<file path="src/rtl/counter_pkg.sv">
// Shared definitions for the SimpleProcessor counter family.
//   counter_state_t        : two-state run control {IDLE, RUN}
//   COUNTER_WIDTH_DEFAULT  : default counter/load width in bits
package counter_pkg;

  typedef enum logic {
    IDLE = 1'b0,
    RUN  = 1'b1
  } counter_state_t;

  localparam int unsigned COUNTER_WIDTH_DEFAULT = 4;

endpackage

</file>
<file path="src/rtl/decr_nb.sv">
// Combinational WIDTH-bit decrementer built as a ripple borrow chain.
// Ports:
//   value  : operand
//   dec    : value - 1 (modulo 2^WIDTH)
//   is_one : value == 1, used for terminal-step detection
module decr_nb #(
  parameter int unsigned WIDTH = 4
) (
  input  logic [WIDTH-1:0] value,
  output logic [WIDTH-1:0] dec,
  output logic             is_one
);

  // borrow[i] is the borrow into bit i; subtracting one injects a borrow at bit 0.
  logic [WIDTH-1:0] borrow;

  assign borrow[0] = 1'b1;

  for (genvar i = 0; i < WIDTH; i++) begin : g_diff
    assign dec[i] = value[i] ^ borrow[i];
  end

  for (genvar i = 0; i < WIDTH - 1; i++) begin : g_borrow
    assign borrow[i+1] = ~value[i] & borrow[i];
  end

  assign is_one = value[0] & ~(|value[WIDTH-1:1]);

endmodule

</file>
<file path="src/rtl/counter_nb_down.sv">
// Loadable down counter/timer. Decrements once per enabled cycle while
// running; on the terminal step (count 1 -> next) it pulses o_done and
// either stops at 0 (one-shot) or reloads the start value (auto-reload).
// Configuration macro: COUNTER_DN_RELOAD_EN adds the i_mode port and the
// auto-reload behaviour; without it the block is always one-shot.
// Ports:
//   i_clk    : clock, rising edge
//   i_rst    : synchronous active-high reset
//   i_load   : load strobe (priority over stepping)
//   i_input  : start value captured on load
//   i_mode   : 0 one-shot, 1 auto-reload, captured on load (macro only)
//   i_en     : count enable, one step per cycle in RUN
//   o_count  : current count (registered)
//   o_busy   : high while running (registered state)
//   o_zero   : count == 0, decoded from the count register
//   o_done   : one-cycle completion pulse (registered)
module counter_nb_down
  import counter_pkg::*;
#(
  parameter int unsigned WIDTH = COUNTER_WIDTH_DEFAULT
) (
  input  logic             i_clk,
  input  logic             i_rst,
  input  logic             i_load,
  input  logic [WIDTH-1:0] i_input,
`ifdef COUNTER_DN_RELOAD_EN
  input  logic             i_mode,
`endif
  input  logic             i_en,
  output logic [WIDTH-1:0] o_count,
  output logic             o_busy,
  output logic             o_zero,
  output logic             o_done
);

  counter_state_t   state, state_nxt;
  logic [WIDTH-1:0] count, count_nxt;
  logic [WIDTH-1:0] count_dec;
  logic             count_is_one;
  logic             done, done_nxt;
`ifdef COUNTER_DN_RELOAD_EN
  logic [WIDTH-1:0] reload, reload_nxt;
  logic             mode, mode_nxt;
`endif

  decr_nb #(.WIDTH(WIDTH)) u_decr (
    .value  (count),
    .dec    (count_dec),
    .is_one (count_is_one)
  );

  always_comb begin
    state_nxt  = state;
    count_nxt  = count;
    done_nxt   = 1'b0;
`ifdef COUNTER_DN_RELOAD_EN
    reload_nxt = reload;
    mode_nxt   = mode;
`endif
    if (i_load) begin
      count_nxt  = i_input;
`ifdef COUNTER_DN_RELOAD_EN
      reload_nxt = i_input;
      mode_nxt   = i_mode;
`endif
      state_nxt  = (i_input != '0) ? RUN : IDLE;
    end else if (state == RUN && i_en) begin
      if (count_is_one) begin
        done_nxt = 1'b1;
`ifdef COUNTER_DN_RELOAD_EN
        if (mode) begin
          count_nxt = reload;
        end else begin
          count_nxt = '0;
          state_nxt = IDLE;
        end
`else
        count_nxt = '0;
        state_nxt = IDLE;
`endif
      end else begin
        count_nxt = count_dec;
      end
    end
  end

  always_ff @(posedge i_clk) begin
    if (i_rst) begin
      state  <= IDLE;
      count  <= '0;
      done   <= 1'b0;
`ifdef COUNTER_DN_RELOAD_EN
      reload <= '0;
      mode   <= 1'b0;
`endif
    end else begin
      state  <= state_nxt;
      count  <= count_nxt;
      done   <= done_nxt;
`ifdef COUNTER_DN_RELOAD_EN
      reload <= reload_nxt;
      mode   <= mode_nxt;
`endif
    end
  end

  assign o_count = count;
  assign o_busy  = (state == RUN);
  assign o_zero  = (count == '0);
  assign o_done  = done;

endmodule

</file>
<file path="config.mk">
export PLATFORM = asap7
export DESIGN_NAME = counter_nb_down
export DESIGN_NICKNAME = d
export VERILOG_FILES = /design/src/rtl/counter_pkg.sv /design/src/rtl/decr_nb.sv /design/src/rtl/counter_nb_down.sv
export SDC_FILE = /design/constraint.sdc
export NUM_CORES = 1
export LEC_CHECK = 0
export ABC_CLOCK_PERIOD_IN_PS = 310
export BUFFER_PORTS_ARGS = -buffer_cell BUFx3_ASAP7_75t_R
export CORE_AREA = 1.2 1.2 5.3 5.5
export CORNER = TC
export CTS_CLUSTER_SIZE = 24
export DETAILED_ROUTE_END_ITERATION = 8
export DIE_AREA = 0 0 6.5 6.7
export GPL_TIMING_DRIVEN = 0
export MAX_ROUTING_LAYER = M5
export SETUP_SLACK_MARGIN = 15.0
export SYNTH_ARGS = -nofsm -noshare
export SYNTH_HDL_FRONTEND = slang
export SYNTH_HIERARCHICAL = 1
export SYNTH_MINIMUM_KEEP_SIZE = 0
export SYNTH_SLANG_ARGS = --single-unit
</file>
<file path="constraint.sdc">
# times in ps, capacitances in fF
create_clock -name i_clk -period 310 [get_ports i_clk]
set_input_delay 62 -clock i_clk [delete_from_list [all_inputs] [get_ports i_clk]]
set_output_delay 62 -clock i_clk [all_outputs]
set_load 2 [all_outputs]
</file>
**Word-level counts from Yosys, hierarchy flattened**

Index checks and enable logic that the tools add are counted.

- Word-level logic and storage cells: 30
- Bits in registers: 6
- Output and inout port bits: 7

- Muxes and demuxes: 8
- Reduce and logical (&&, ||, !) cells: 8
- Bitwise operators: 11

Operators with widths:

| cell | count |
|---|---|
| $mux 4 | 3 |
| $reduce_or 3->1 | 2 |
| $mux 1 | 5 |
| $not 1->1 | 5 |
| $logic_not 4->1 | 1 |
| $reduce_bool 2->1 | 2 |
| $reduce_bool 4->1 | 1 |
| $and 1x1->1 | 3 |
| $xor 1x1->1 | 3 |
| $reduce_and 2->1 | 1 |
| $logic_and 1x1->1 | 1 |

**Longest topological paths before layout**

Gate-level depths: netlist (run 1).

- Depth after elaboration: 7
- Depth in mapped cells: 6
- Mapped depth without buffers: 6

**By module**

The synthesis (run 1) kept the hierarchy.

Modules (own cells, without submodules):

| module | cells an instance | instances | area each (µm²) | sequential area each (µm²) |
|---|---|---|---|---|
| counter_nb_down | 38 | 1 | 5.147 | 1.750 |
| decr_nb | 9 | 1 | 0.875 | 0.000 |

**Least setup slack after synthesis (run 1)**

No wires, ideal clock.

- Path kind: flip-flop to flip-flop
- From: register count[1] (netlist: o_count[1])
- To: register count[2] (netlist: o_count[2])
- Arrival: 196.7 ps
- Cell stages (with the launch flop): 7
- Setup time: 20.0 ps
- Slack: 93.3 ps
- Required time: 290.0 ps
- Path through: DFFHQNx1 -> INVx2 -> NOR2x1 -> AND3x1 -> NOR2x2 -> AND4x1 -> OA31x2

- Longest elaborated chain between the ends: 6
- Elaborated cells between the ends (all ways): 9
- Those cells by class: 3 x mux; 5 x bitwise; 1 x reduce/logical

Ends and longest elaborated chain:

| item | RTL line | source |
|---|---|---|
| start, declared | counter_nb_down.sv:37 | `logic [WIDTH-1:0] count, count_nxt;` |
| start signal, assigned | counter_nb_down.sv:98 | `count <= count_nxt;` |
| $reduce_or 3->1 | decr_nb.sv:27 | `assign is_one = value[0] & ~(\|value[WIDTH-1:1]);` |
| $not 1->1 | decr_nb.sv:27 |  |
| $and 1x1->1 | decr_nb.sv:27 |  |
| net count_is_one | counter_nb_down.sv:39 | `logic count_is_one;` |
| $mux 4 | counter_nb_down.sv:68 | `if (count_is_one) begin` |
| $mux 4 | counter_nb_down.sv:67 | `end else if (state == RUN && i_en) begin` |
| $mux 4 | counter_nb_down.sv:60 | `if (i_load) begin` |

The timed path passes the listed nets, and every way through them passes these cells. The select of a mux whose other input is x is not followed.
A chain may end at the register's enable or synchronous reset.

**Worst setup path in the final report (run 1)**

- From: register state (netlist: o_busy)
- To: output o_busy

RTL lines:

| item | RTL line | source |
|---|---|---|
| start, declared | counter_nb_down.sv:36 | `counter_state_t state, state_nxt;` |
| start signal, assigned | counter_nb_down.sv:97 | `state <= state_nxt;` |
| end, declared | counter_nb_down.sv:31 | `output logic o_busy,` |

No word-level cell between the ends.

==> results of run 1 <==
[critical path: stages (launching register included)]
cell and delay (ps):
DFFHQNx1 77, INVx1 21, BUFx3 24
[layout make-up]
| cell class | count | share of cell area |
|---|---|---|
| Tap cell | 30 | 0.105 |
| Timing Repair Buffer | 14 | 0.147 |
| Inverter | 11 | 0.0682 |
| Multi-Input combinational cell | 30 | 0.444 |
| Clock buffer | 3 | 0.0262 |
| Sequential cell | 6 | 0.210 |
[worst paths after layout]
kind         startpoint    endpoint  depth (start not counted)
max              o_busy      o_busy                          2
min                i_en      o_done                          2
max reg2reg  o_count[1]  o_count[2]                          6
min reg2reg      o_busy      o_done                          2
[cell usage after synthesis]
| cell | n |
|---|---|
| AND2x2 | 5 |
| AOI211x1 | 1 |
| OA21x2 | 1 |
| OA31x2 | 4 |
| XNOR2x2 | 1 |
| OR4x1 | 1 |
| AND5x1 | 1 |
| XNOR2x1 | 1 |
| INVx1 | 6 |
| NOR2x2 | 1 |
| AND3x1 | 1 |
| OR3x1 | 1 |
| OA211x2 | 4 |
| DFFHQNx1 | 6 |
| INVx2 | 4 |
| AND4x1 | 5 |
| AO21x1 | 2 |
| INVx3 | 1 |
| NOR2x1 | 1 |
[sequential cells by signal, indices dropped and copies added (netlist names)]
name	cells
o_busy	1
o_count	4
o_done	1
[report_power, final]
| part | leakage (nW) | switching (mW) | internal, mW | total [mW] |
|---|---|---|---|---|
| clock network | 0.205 | 0.00737 | 0.00978 | 0.0172 |
| logic | 5.32 | 0.00886 | 0.0105 | 0.0193 |
| registers | 1.35 | 0.00144 | 0.0246 | 0.0261 |
| total | 6.87 | 0.0177 | 0.0449 | 0.0626 |
[per-layer routing]
| layer | wire, um | share of wire | global-route usage |
|---|---|---|---|
| M2 | 44 | 0.39 | 0.0623 |
| M3 | 53 | 0.47 | 0.0716 |
| M4 | 4 | 0.035 | 0.00873 |
| M5 | 11 | 0.097 | 0.0298 |
| M6 | 0 | 0 | - |
| M7 | 0 | 0 | - |
[cell families after synthesis]
kind of cell           synth area share
AND/OR/NAND/NOR                   0.262
buffers and inverters            0.0944
AO/OA/AOI/OAI                     0.298
flip-flops                        0.291
XOR/XNOR                         0.0557
[metrics by stage]
stage / hold WS, ps / setup slack (ps) / instance area, um2
floorplan: 72.5 / 93.3 / 6.02
global placement: 97.3 / 87.7 / 8.12
detailed placement: 95.6 / 88.0 / 8.12
CTS: 59.0 / 89.6 / 8.34
global route: 60.8 / 84.0 / 8.34
finish: 60.0 / 90.0 / 8.34
==> flow_metrics.env, run 1 <==
export IMPL_insertion_delay_ps=35
export IMPL_synth_nets=55
export IMPL_dpl_cell_count=91
export IMPL_cts_resized_gates=0
export IMPL_die_area_um2=43.6
export IMPL_synth_top_cell_area_share=0.291
export IMPL_mostFrequentLayoutCells="BUFx3 (14), INVx1 (6), DFFHQNx1 (6), AND4x1 (5), AND2x2 (5)"
export IMPL_leakage_nw=6.87
export IMPL_clk_pin_slew_ps=12
export IMPL_power_density_mw_per_mm2=7500
export IMPL_nFillCells=101
export IMPL_path_max_fanout=7
export IMPL_gp_congestion=0.467
export IMPL_grt_overflow=0
export IMPL_required_ps=248
export IMPL_ir_drop_v=0.00201
export IMPL_report_power_total_uw=62.6
export IMPL_drt_iter0_markers=10
export IMPL_coreArea_um2=16.4
export IMPL_cts_root_buf="BUFx2"
export IMPL_fin_skew_ps=1.36
export IMPL_synth_area_top_cells="DFFHQNx1 (29%), OA31x2 (15%), AND4x1 (8.5%)"
export IMPL_grt_max_degree=10
export IMPL_slew_headroom=0.788
export IMPL_drc=0
export IMPL_worst_ep_arrival_time_ps=158
export IMPL_syn_area_per_cell_um2=0.128
export IMPL_final_core_util=0.508
export IMPL_rsz0062_at_grt="false"
export IMPL_yosysTopAreaCell="DFFHQNx1"
export IMPL_yosysWarnings=33
export IMPL_cts_buffers=3
export IMPL_syn_inst=47
export IMPL_grt_pass1_wl_um=188
export IMPL_detail_route_wl_per_cell_um=1.20
export IMPL_cts_setup_buffers=0
export IMPL_die_y_um=6.70
export IMPL_diodes=0
export IMPL_clock_path_buffers=2
export IMPL_drt_pass1_iter_count=2
export IMPL_cap_viol_max_count=0
export IMPL_fin_cells=94
export IMPL_first_global_vias=489
export IMPL_dpl_hpwl_um=98.4
export IMPL_r2r_setup_slack_ps=92
export IMPL_post_route_period_util=0.710
export IMPL_layout_nets=74
export IMPL_outcome="complete, no violations"
export IMPL_multiInputGateArea_um2=3.70
export IMPL_slew_viol_final=0
export IMPL_antenna_left=0
export IMPL_worst_pin_slew_ps=67.9
export IMPL_viasPerCell=4.98
export IMPL_ios=15
export IMPL_hold_buffers=0
export IMPL_ys_seq_elements=6
export IMPL_htree_levels=1
export IMPL_cts_tree="built"
export IMPL_startpoint_type="register"
export IMPL_fp_dieW_um=6.50
export IMPL_num_vias=468
export IMPL_wl_um=113
export IMPL_syn_to_final_growth_pct=38.5
export IMPL_min_path_type="in2reg"
export IMPL_syn_area_um2=6.02
export IMPL_port_buffers=14
export IMPL_fmax_mhz=4550
export IMPL_clock_sinks=6
export IMPL_ys_types=19
export IMPL_final_common_cell="BUFx3"
export IMPL_ff_latch_area_um2=1.75
export IMPL_crit_path_end_kind="output port"
export IMPL_grt_use_total=0.0457
export IMPL_finalSetupTns_ps=0
export IMPL_rows=15
export IMPL_layout_drive_gt1_share=0.594
export IMPL_yosysSeqAreaShare=0.291
export IMPL_path_class="reg2out"
export IMPL_period_minus_slack_ps=220
export IMPL_setup_violations=0
export IMPL_final_hold_viol_count=0
export IMPL_initial_core_util=0.367
Note: power is estimated with default switching activity, not from simulation.
==> inputs of run 2 (changes only) <==
--- a/config.mk
+++ b/config.mk
@@ -5,7 +5,7 @@
 export SDC_FILE = /design/constraint.sdc
 export NUM_CORES = 1
 export LEC_CHECK = 0
-export ABC_CLOCK_PERIOD_IN_PS = 310
+export ABC_CLOCK_PERIOD_IN_PS = 229
 export BUFFER_PORTS_ARGS = -buffer_cell BUFx3_ASAP7_75t_R
 export CORE_AREA = 1.2 1.2 5.3 5.5
 export CORNER = TC
==> constraint.sdc (replaced) <==
# times in ps, capacitances in fF
create_clock -name i_clk -period 229 [get_ports i_clk]
set_input_delay 45.8 -clock i_clk [delete_from_list [all_inputs] [get_ports i_clk]]
set_output_delay 45.8 -clock i_clk [all_outputs]
set_load 2 [all_outputs]
==> run 2 against run 1 <==
Non-clock buffer count grew 4; first-iteration DRC count is 10% lower; via count up 3.0%; cell count grew 4.3%; clock power is 37% higher; global-route usage decreased by 0.11 points; cell area increased by 5.6%; combinational power rose by 49%; sequential cell count is the same; total power is 40% higher; hold slack lost 17 ps.
==> flow_metrics.env, run 2 (synthesis gave the netlist of run 1 again) <==
export IMPL_die_area_um2=43.6
export IMPL_leakage_nw=7.63
export IMPL_gp_congestion=0.467
export IMPL_syn_to_final_growth_pct=46.2
export IMPL_first_global_vias=468
export IMPL_drc=0
export IMPL_cap_viol_max_count=0
export IMPL_slew_viol_final=0
export IMPL_startpoint_type="register"
export IMPL_viasPerCell=4.92
export IMPL_r2r_cells=6
export IMPL_clockPowerShare=0.269
export IMPL_drt_iter0_markers=9
export IMPL_fmax_mhz=4770
export IMPL_power_frac_seq=0.403
export IMPL_r2r_end="o_count[0]"
export IMPL_regToRegStartpoint="o_count[2]"
export IMPL_ios=15
export IMPL_layout_drive_gt1_share=0.632
export IMPL_initial_core_util=0.367
export IMPL_wl_um=111
export IMPL_diodes=0
export IMPL_path_max_fanout=5
export IMPL_setup_violations=0
export IMPL_ir_drop_v=0.00276
export IMPL_p_int_uw=62.6
export IMPL_worst_pin_slew_ps=67.0
export IMPL_hold_buffers=0
export IMPL_final_core_util=0.537
export IMPL_grt_pass1_wl_um=179
export IMPL_swShare=0.283
export IMPL_report_power_total_uw=87.3
export IMPL_port_buffers=14
export IMPL_wl_m2_um=45
export IMPL_cts_tree="built"
export IMPL_grt_use_total=0.0446
export IMPL_dpl_hpwl_um=96.5
export IMPL_m3_length_um=50
export IMPL_path_class="reg2reg"
export IMPL_layout_nets=78
export IMPL_clock_path_buffers=2
export IMPL_clock_sinks=6
export IMPL_cp_startpoint="o_count[2]"
export IMPL_p_switching_uw=24.7
export IMPL_num_vias=482
export IMPL_finalSetupTns_ps=0
export IMPL_grt_overflow=0
export IMPL_rsz0062_at_grt="true"
export IMPL_fin_cells=98
export IMPL_post_route_period_util=0.916
export IMPL_htree_levels=1
export IMPL_cp_slowest_cell="DFFHQNx1"
export IMPL_slew_headroom=0.790
export IMPL_power_frac_comb=0.328
export IMPL_antenna_left=0
export IMPL_cts_buffers=3
export IMPL_worst_ep_arrival_time_ps=235
export IMPL_outcome="complete, no violations"
export IMPL_period_minus_slack_ps=210
export IMPL_largest_reg_flops=4
export IMPL_final_common_cell="BUFx3"
export IMPL_mostFrequentLayoutCells="BUFx3 (18), INVx1 (6), DFFHQNx1 (6), AND4x1 (5), AND2x2 (5)"
export IMPL_clk_pin_slew_ps=12
export IMPL_grt_max_degree=10
export IMPL_coreArea_um2=16.4
export IMPL_hold_path_cell_count=2
export IMPL_detail_route_wl_per_cell_um=1.13
export IMPL_worstHoldEndpoint="o_done"
export IMPL_die_y_um=6.70
export IMPL_min_path_type="in2reg"
export IMPL_rows=15
export IMPL_crit_path_max_incr_delay_ps=55
export IMPL_drt_pass1_iter_count=2
export IMPL_r2r_setup_slack_ps=19
export IMPL_required_ps=254
export IMPL_crit_path_end_kind="register"
export IMPL_insertion_delay_ps=35
export IMPL_power_density_mw_per_mm2=9920
export IMPL_fin_skew_ps=1.41
export IMPL_holdCritStartpoint="i_en"
export IMPL_final_hold_viol_count=0
export IMPL_dpl_cell_count=91
export IMPL_wl_m4_um=3
export IMPL_fp_dieW_um=6.50
export IMPL_worstPathCellList="INVx2, NOR2x1, AND3x4, NOR2x2, AND4x1, OA31x2"
export IMPL_cts_root_buf="BUFx2"
-- run 2: changes by cell type in the layout (fill, tap and decap cells not counted), sizes merged --
| cell | change |
|---|---|
| BUF | +4 |
-- run 2: worst max path at each step --
| stage | end | slack, ps | cells past startpoint |
|---|---|---|---|
| finish | o_count[0] | 19 | 6 |
| global route | o_count[3] | 12 | 6 |
| CTS | o_count[0] | 16 | 6 |
| detailed placement | o_count[0] | 11 | 6 |
| global placement | o_count[1] | 12 | 6 |
| floorplan | o_count[2] | 17 | 6 |
-- run 2: power by group through the flow --
stage | clock network (mW) | registers (mW) | logic (mW)
floorplan | 0 | 0.0358 | 0.0176
global placement | 0 | 0.0360 | 0.0265
detailed placement | 0 | 0.0360 | 0.0265
CTS | 0.0239 | 0.0352 | 0.0266
global route | 0.0254 | 0.0353 | 0.0302
finish | 0.0235 | 0.0352 | 0.0287
-- run 2: stage by stage --
stage | instance area (um2) | hold WS (ps) | setup WS (ps)
after floorplan | 6.04 | 56.3 | 17.2
after global placement | 8.14 | 81.3 | 12.2
after detailed placement | 8.14 | 81.2 | 11.3
after CTS | 8.35 | 41.9 | 15.6
after global routing | 8.81 | 42.3 | 12.1
final | 8.81 | 42.8 | 19.2
-- run 2: layout make-up --
type                    count  area [um2]
inverters                  11       0.569
clock buffers               3       0.219
multi-input cells          30        3.82
flip-flops and latches      6        1.75
well taps                  30       0.875
fillers                   103        7.60
repair buffers             18        1.57
-- run 2: repair_timing --
action	CTS	global route
setup endpoints to repair	0	4
setup buffers	0	4
resized for setup	0	1
-- run 2: worst max-delay path: cells and delay by family, from the launching register on --
family	cells	cell delay, ps
DFF	1	55
and+or+nand+nor	4	95
buffers and inverters	1	19
AOI/OAI and AO/OA	1	29
-- run 2: per-layer routing --
layer	track usage	part of all wire	vias to the layer above
M1	-	-	209
M2	0.0631	0.41	237
M3	0.0640	0.45	24
M4	0.00679	0.027	12
M5	0.0360	0.11	0
M6	-	0	0
M7	-	0	-
==> inputs of run 3 (changes only) <==
--- a/config.mk
+++ b/config.mk
@@ -6,12 +6,12 @@
 export NUM_CORES = 1
 export LEC_CHECK = 0
 export ABC_CLOCK_PERIOD_IN_PS = 229
-export BUFFER_PORTS_ARGS = -buffer_cell BUFx3_ASAP7_75t_R
 export CORE_AREA = 1.2 1.2 5.3 5.5
 export CORNER = TC
 export CTS_CLUSTER_SIZE = 24
 export DETAILED_ROUTE_END_ITERATION = 8
 export DIE_AREA = 0 0 6.5 6.7
+export DONT_BUFFER_PORTS = 1
 export GPL_TIMING_DRIVEN = 0
 export MAX_ROUTING_LAYER = M5
 export SETUP_SLACK_MARGIN = 15.0
==> run 3 against run 2 <==
Critical path type unchanged; highest routed layer unchanged; sequential cell count stayed put; sequential power hardly changed; cell area is 19% lower; clock power hardly changed; global-route usage is 0.20 points lower; fmax is 2.5% lower.
==> flow_metrics.env, run 3 (synthesis gave the netlist of run 1 again) <==
export IMPL_outcome="complete, no violations"
export IMPL_grt_overflow=0
export IMPL_fmax_mhz=4650
export IMPL_antenna_left=0
export IMPL_finalSetupTns_ps=0
export IMPL_clk_pin_slew_ps=12
export IMPL_rsz0062_at_grt="true"
export IMPL_path_class="reg2reg"
export IMPL_coreArea_um2=16.4
export IMPL_cp_startpoint="o_count[1]"
export IMPL_clock_sinks=6
export IMPL_grt_pass1_wl_um=167
export IMPL_num_vias=430
export IMPL_final_hold_viol_count=0
export IMPL_regToRegStartpoint="o_count[1]"
export IMPL_layout_nets=60
export IMPL_viasPerCell=5.38
export IMPL_insertion_delay_ps=36
export IMPL_worstPathCellList="INVx2, NOR2x1, AND3x2, NOR2x2, AND4x1, OA31x2"
export IMPL_layout_drive_gt1_share=0.500
export IMPL_largest_reg_flops=4
export IMPL_slew_viol_final=0
export IMPL_cp_slowest_cell="DFFHQNx1"
export IMPL_hold_buffers=0
export IMPL_cap_viol_max_count=0
export IMPL_min_path_type="in2reg"
export IMPL_first_global_vias=378
export IMPL_crit_path_max_incr_delay_ps=56
export IMPL_cts_tree="built"
export IMPL_grt_use_total=0.0426
export IMPL_cts_resized_gates=0
export IMPL_die_y_um=6.70
export IMPL_r2r_cells=6
export IMPL_diodes=0
export IMPL_whs_ps=19.5
export IMPL_worst_ep_arrival_time_ps=239
export IMPL_drc=0
export IMPL_die_area_um2=43.6
export IMPL_gp_congestion=0.477
export IMPL_post_route_period_util=0.939
export IMPL_period_minus_slack_ps=215
export IMPL_cts_buffers=3
export IMPL_cts_setup_buffers=0
export IMPL_nFillCells=86
export IMPL_startpoint_type="register"
export IMPL_drt_iter0_markers=5
export IMPL_leakage_nw=5.19
export IMPL_hold_path_cell_count=1
export IMPL_wl_um=107
export IMPL_ir_drop_v=0.00237
export IMPL_cts_root_buf="BUFx2"
export IMPL_fin_skew_ps=1.55
export IMPL_required_ps=253
export IMPL_drt_pass1_iter_count=2
export IMPL_slew_headroom=0.795
export IMPL_htree_levels=1
export IMPL_path_max_fanout=6
export IMPL_initial_core_util=0.367
export IMPL_port_buffers=0
export IMPL_setup_violations=0
export IMPL_power_density_mw_per_mm2=10900
export IMPL_detail_route_wl_per_cell_um=1.34
export IMPL_rows=15
export IMPL_syn_to_final_growth_pct=18.4
export IMPL_dpl_hpwl_um=92.3
export IMPL_clock_path_buffers=2
export IMPL_fp_dieW_um=6.50
export IMPL_grt_max_degree=10
export IMPL_ios=15
export IMPL_holdCritStartpoint="i_en"
export IMPL_worst_pin_slew_ps=65.8
export IMPL_mostFrequentLayoutCells="INVx1 (6), DFFHQNx1 (6), AND4x1 (5), AND2x2 (5)"
export IMPL_crit_path_end_kind="register"
[run 3: cell count changes in the layout (fill, tap and decap cells not counted)]
cell | previous run | this run
AND3x2 | 0 | 1
AND3x4 | 1 | 0
BUFx3 | 18 | 0
[run 3: final cells by class]
type	instances	area, um2	share of cell area
clock buffers	3	0.219	0.0307
flip-flops and latches	6	1.75	0.245
well taps	30	0.875	0.123
multi-input cells	30	3.72	0.521
inverters	11	0.569	0.0798
[run 3: critical path, delay by kind of cell (launching register included)]
family	cells	cell delay [ps]
AO/OA/AOI/OAI	1	29
buffers and inverters	1	24
flip-flops	1	56
AND/OR/NAND/NOR	4	92
[run 3: per-stage QoR]
| stage | area, um2 | total power [mW] | worst slack (ps) | std cells | util |
|---|---|---|---|---|---|
| after detailed placement | 6.91 | 0.0550 | 6.34 | 77 | 0.421 |
| after global routing | 7.13 | 0.0809 | 6.18 | 80 | 0.435 |
| after global placement | 6.91 | 0.0549 | 6.66 | 77 | 0.421 |
| final | 7.13 | 0.0779 | 13.9 | 80 | 0.435 |
| after CTS | 7.13 | 0.0782 | 13.3 | 80 | 0.435 |
| after floorplan | 6.04 | 0.0534 | 17.2 | 47 | - |
[run 3: final timing paths]
| kind | endpoint | slack, ps |
|---|---|---|
| hold reg to reg | o_busy | 107 |
| setup / recovery | o_count[3] | 14 |
| hold / removal | o_done | 19 |
| setup reg to reg | o_count[3] | 14 |
[run 3: repair_timing]
item / CTS / global route
endpoints found under the hold margin: 0 / 0
pin swaps: 1 / 0
setup endpoints to repair: 4 / 4
[run 3: per-layer routing]
layer | wire [um] | share of wire | vias to the layer above | GRT usage
M2 | 33 | 0.31 | 216 | 0.0503
M1 | - | - | 172 | -
M6 | 0 | 0 | 0 | -
M7 | 0 | 0 | - | -
M4 | 12 | 0.11 | 11 | 0.0155
M5 | 12 | 0.11 | 0 | 0.0340
M3 | 49 | 0.46 | 31 | 0.0633
[run 3: power by group]
part / switching, mW / total (mW) / internal (mW)
Combinational: 0.00973 / 0.0189 / 0.00913
Sequential: 0.00189 / 0.0352 / 0.0333
Clock: 0.0106 / 0.0238 / 0.0133
Total: 0.0222 / 0.0779 / 0.0557
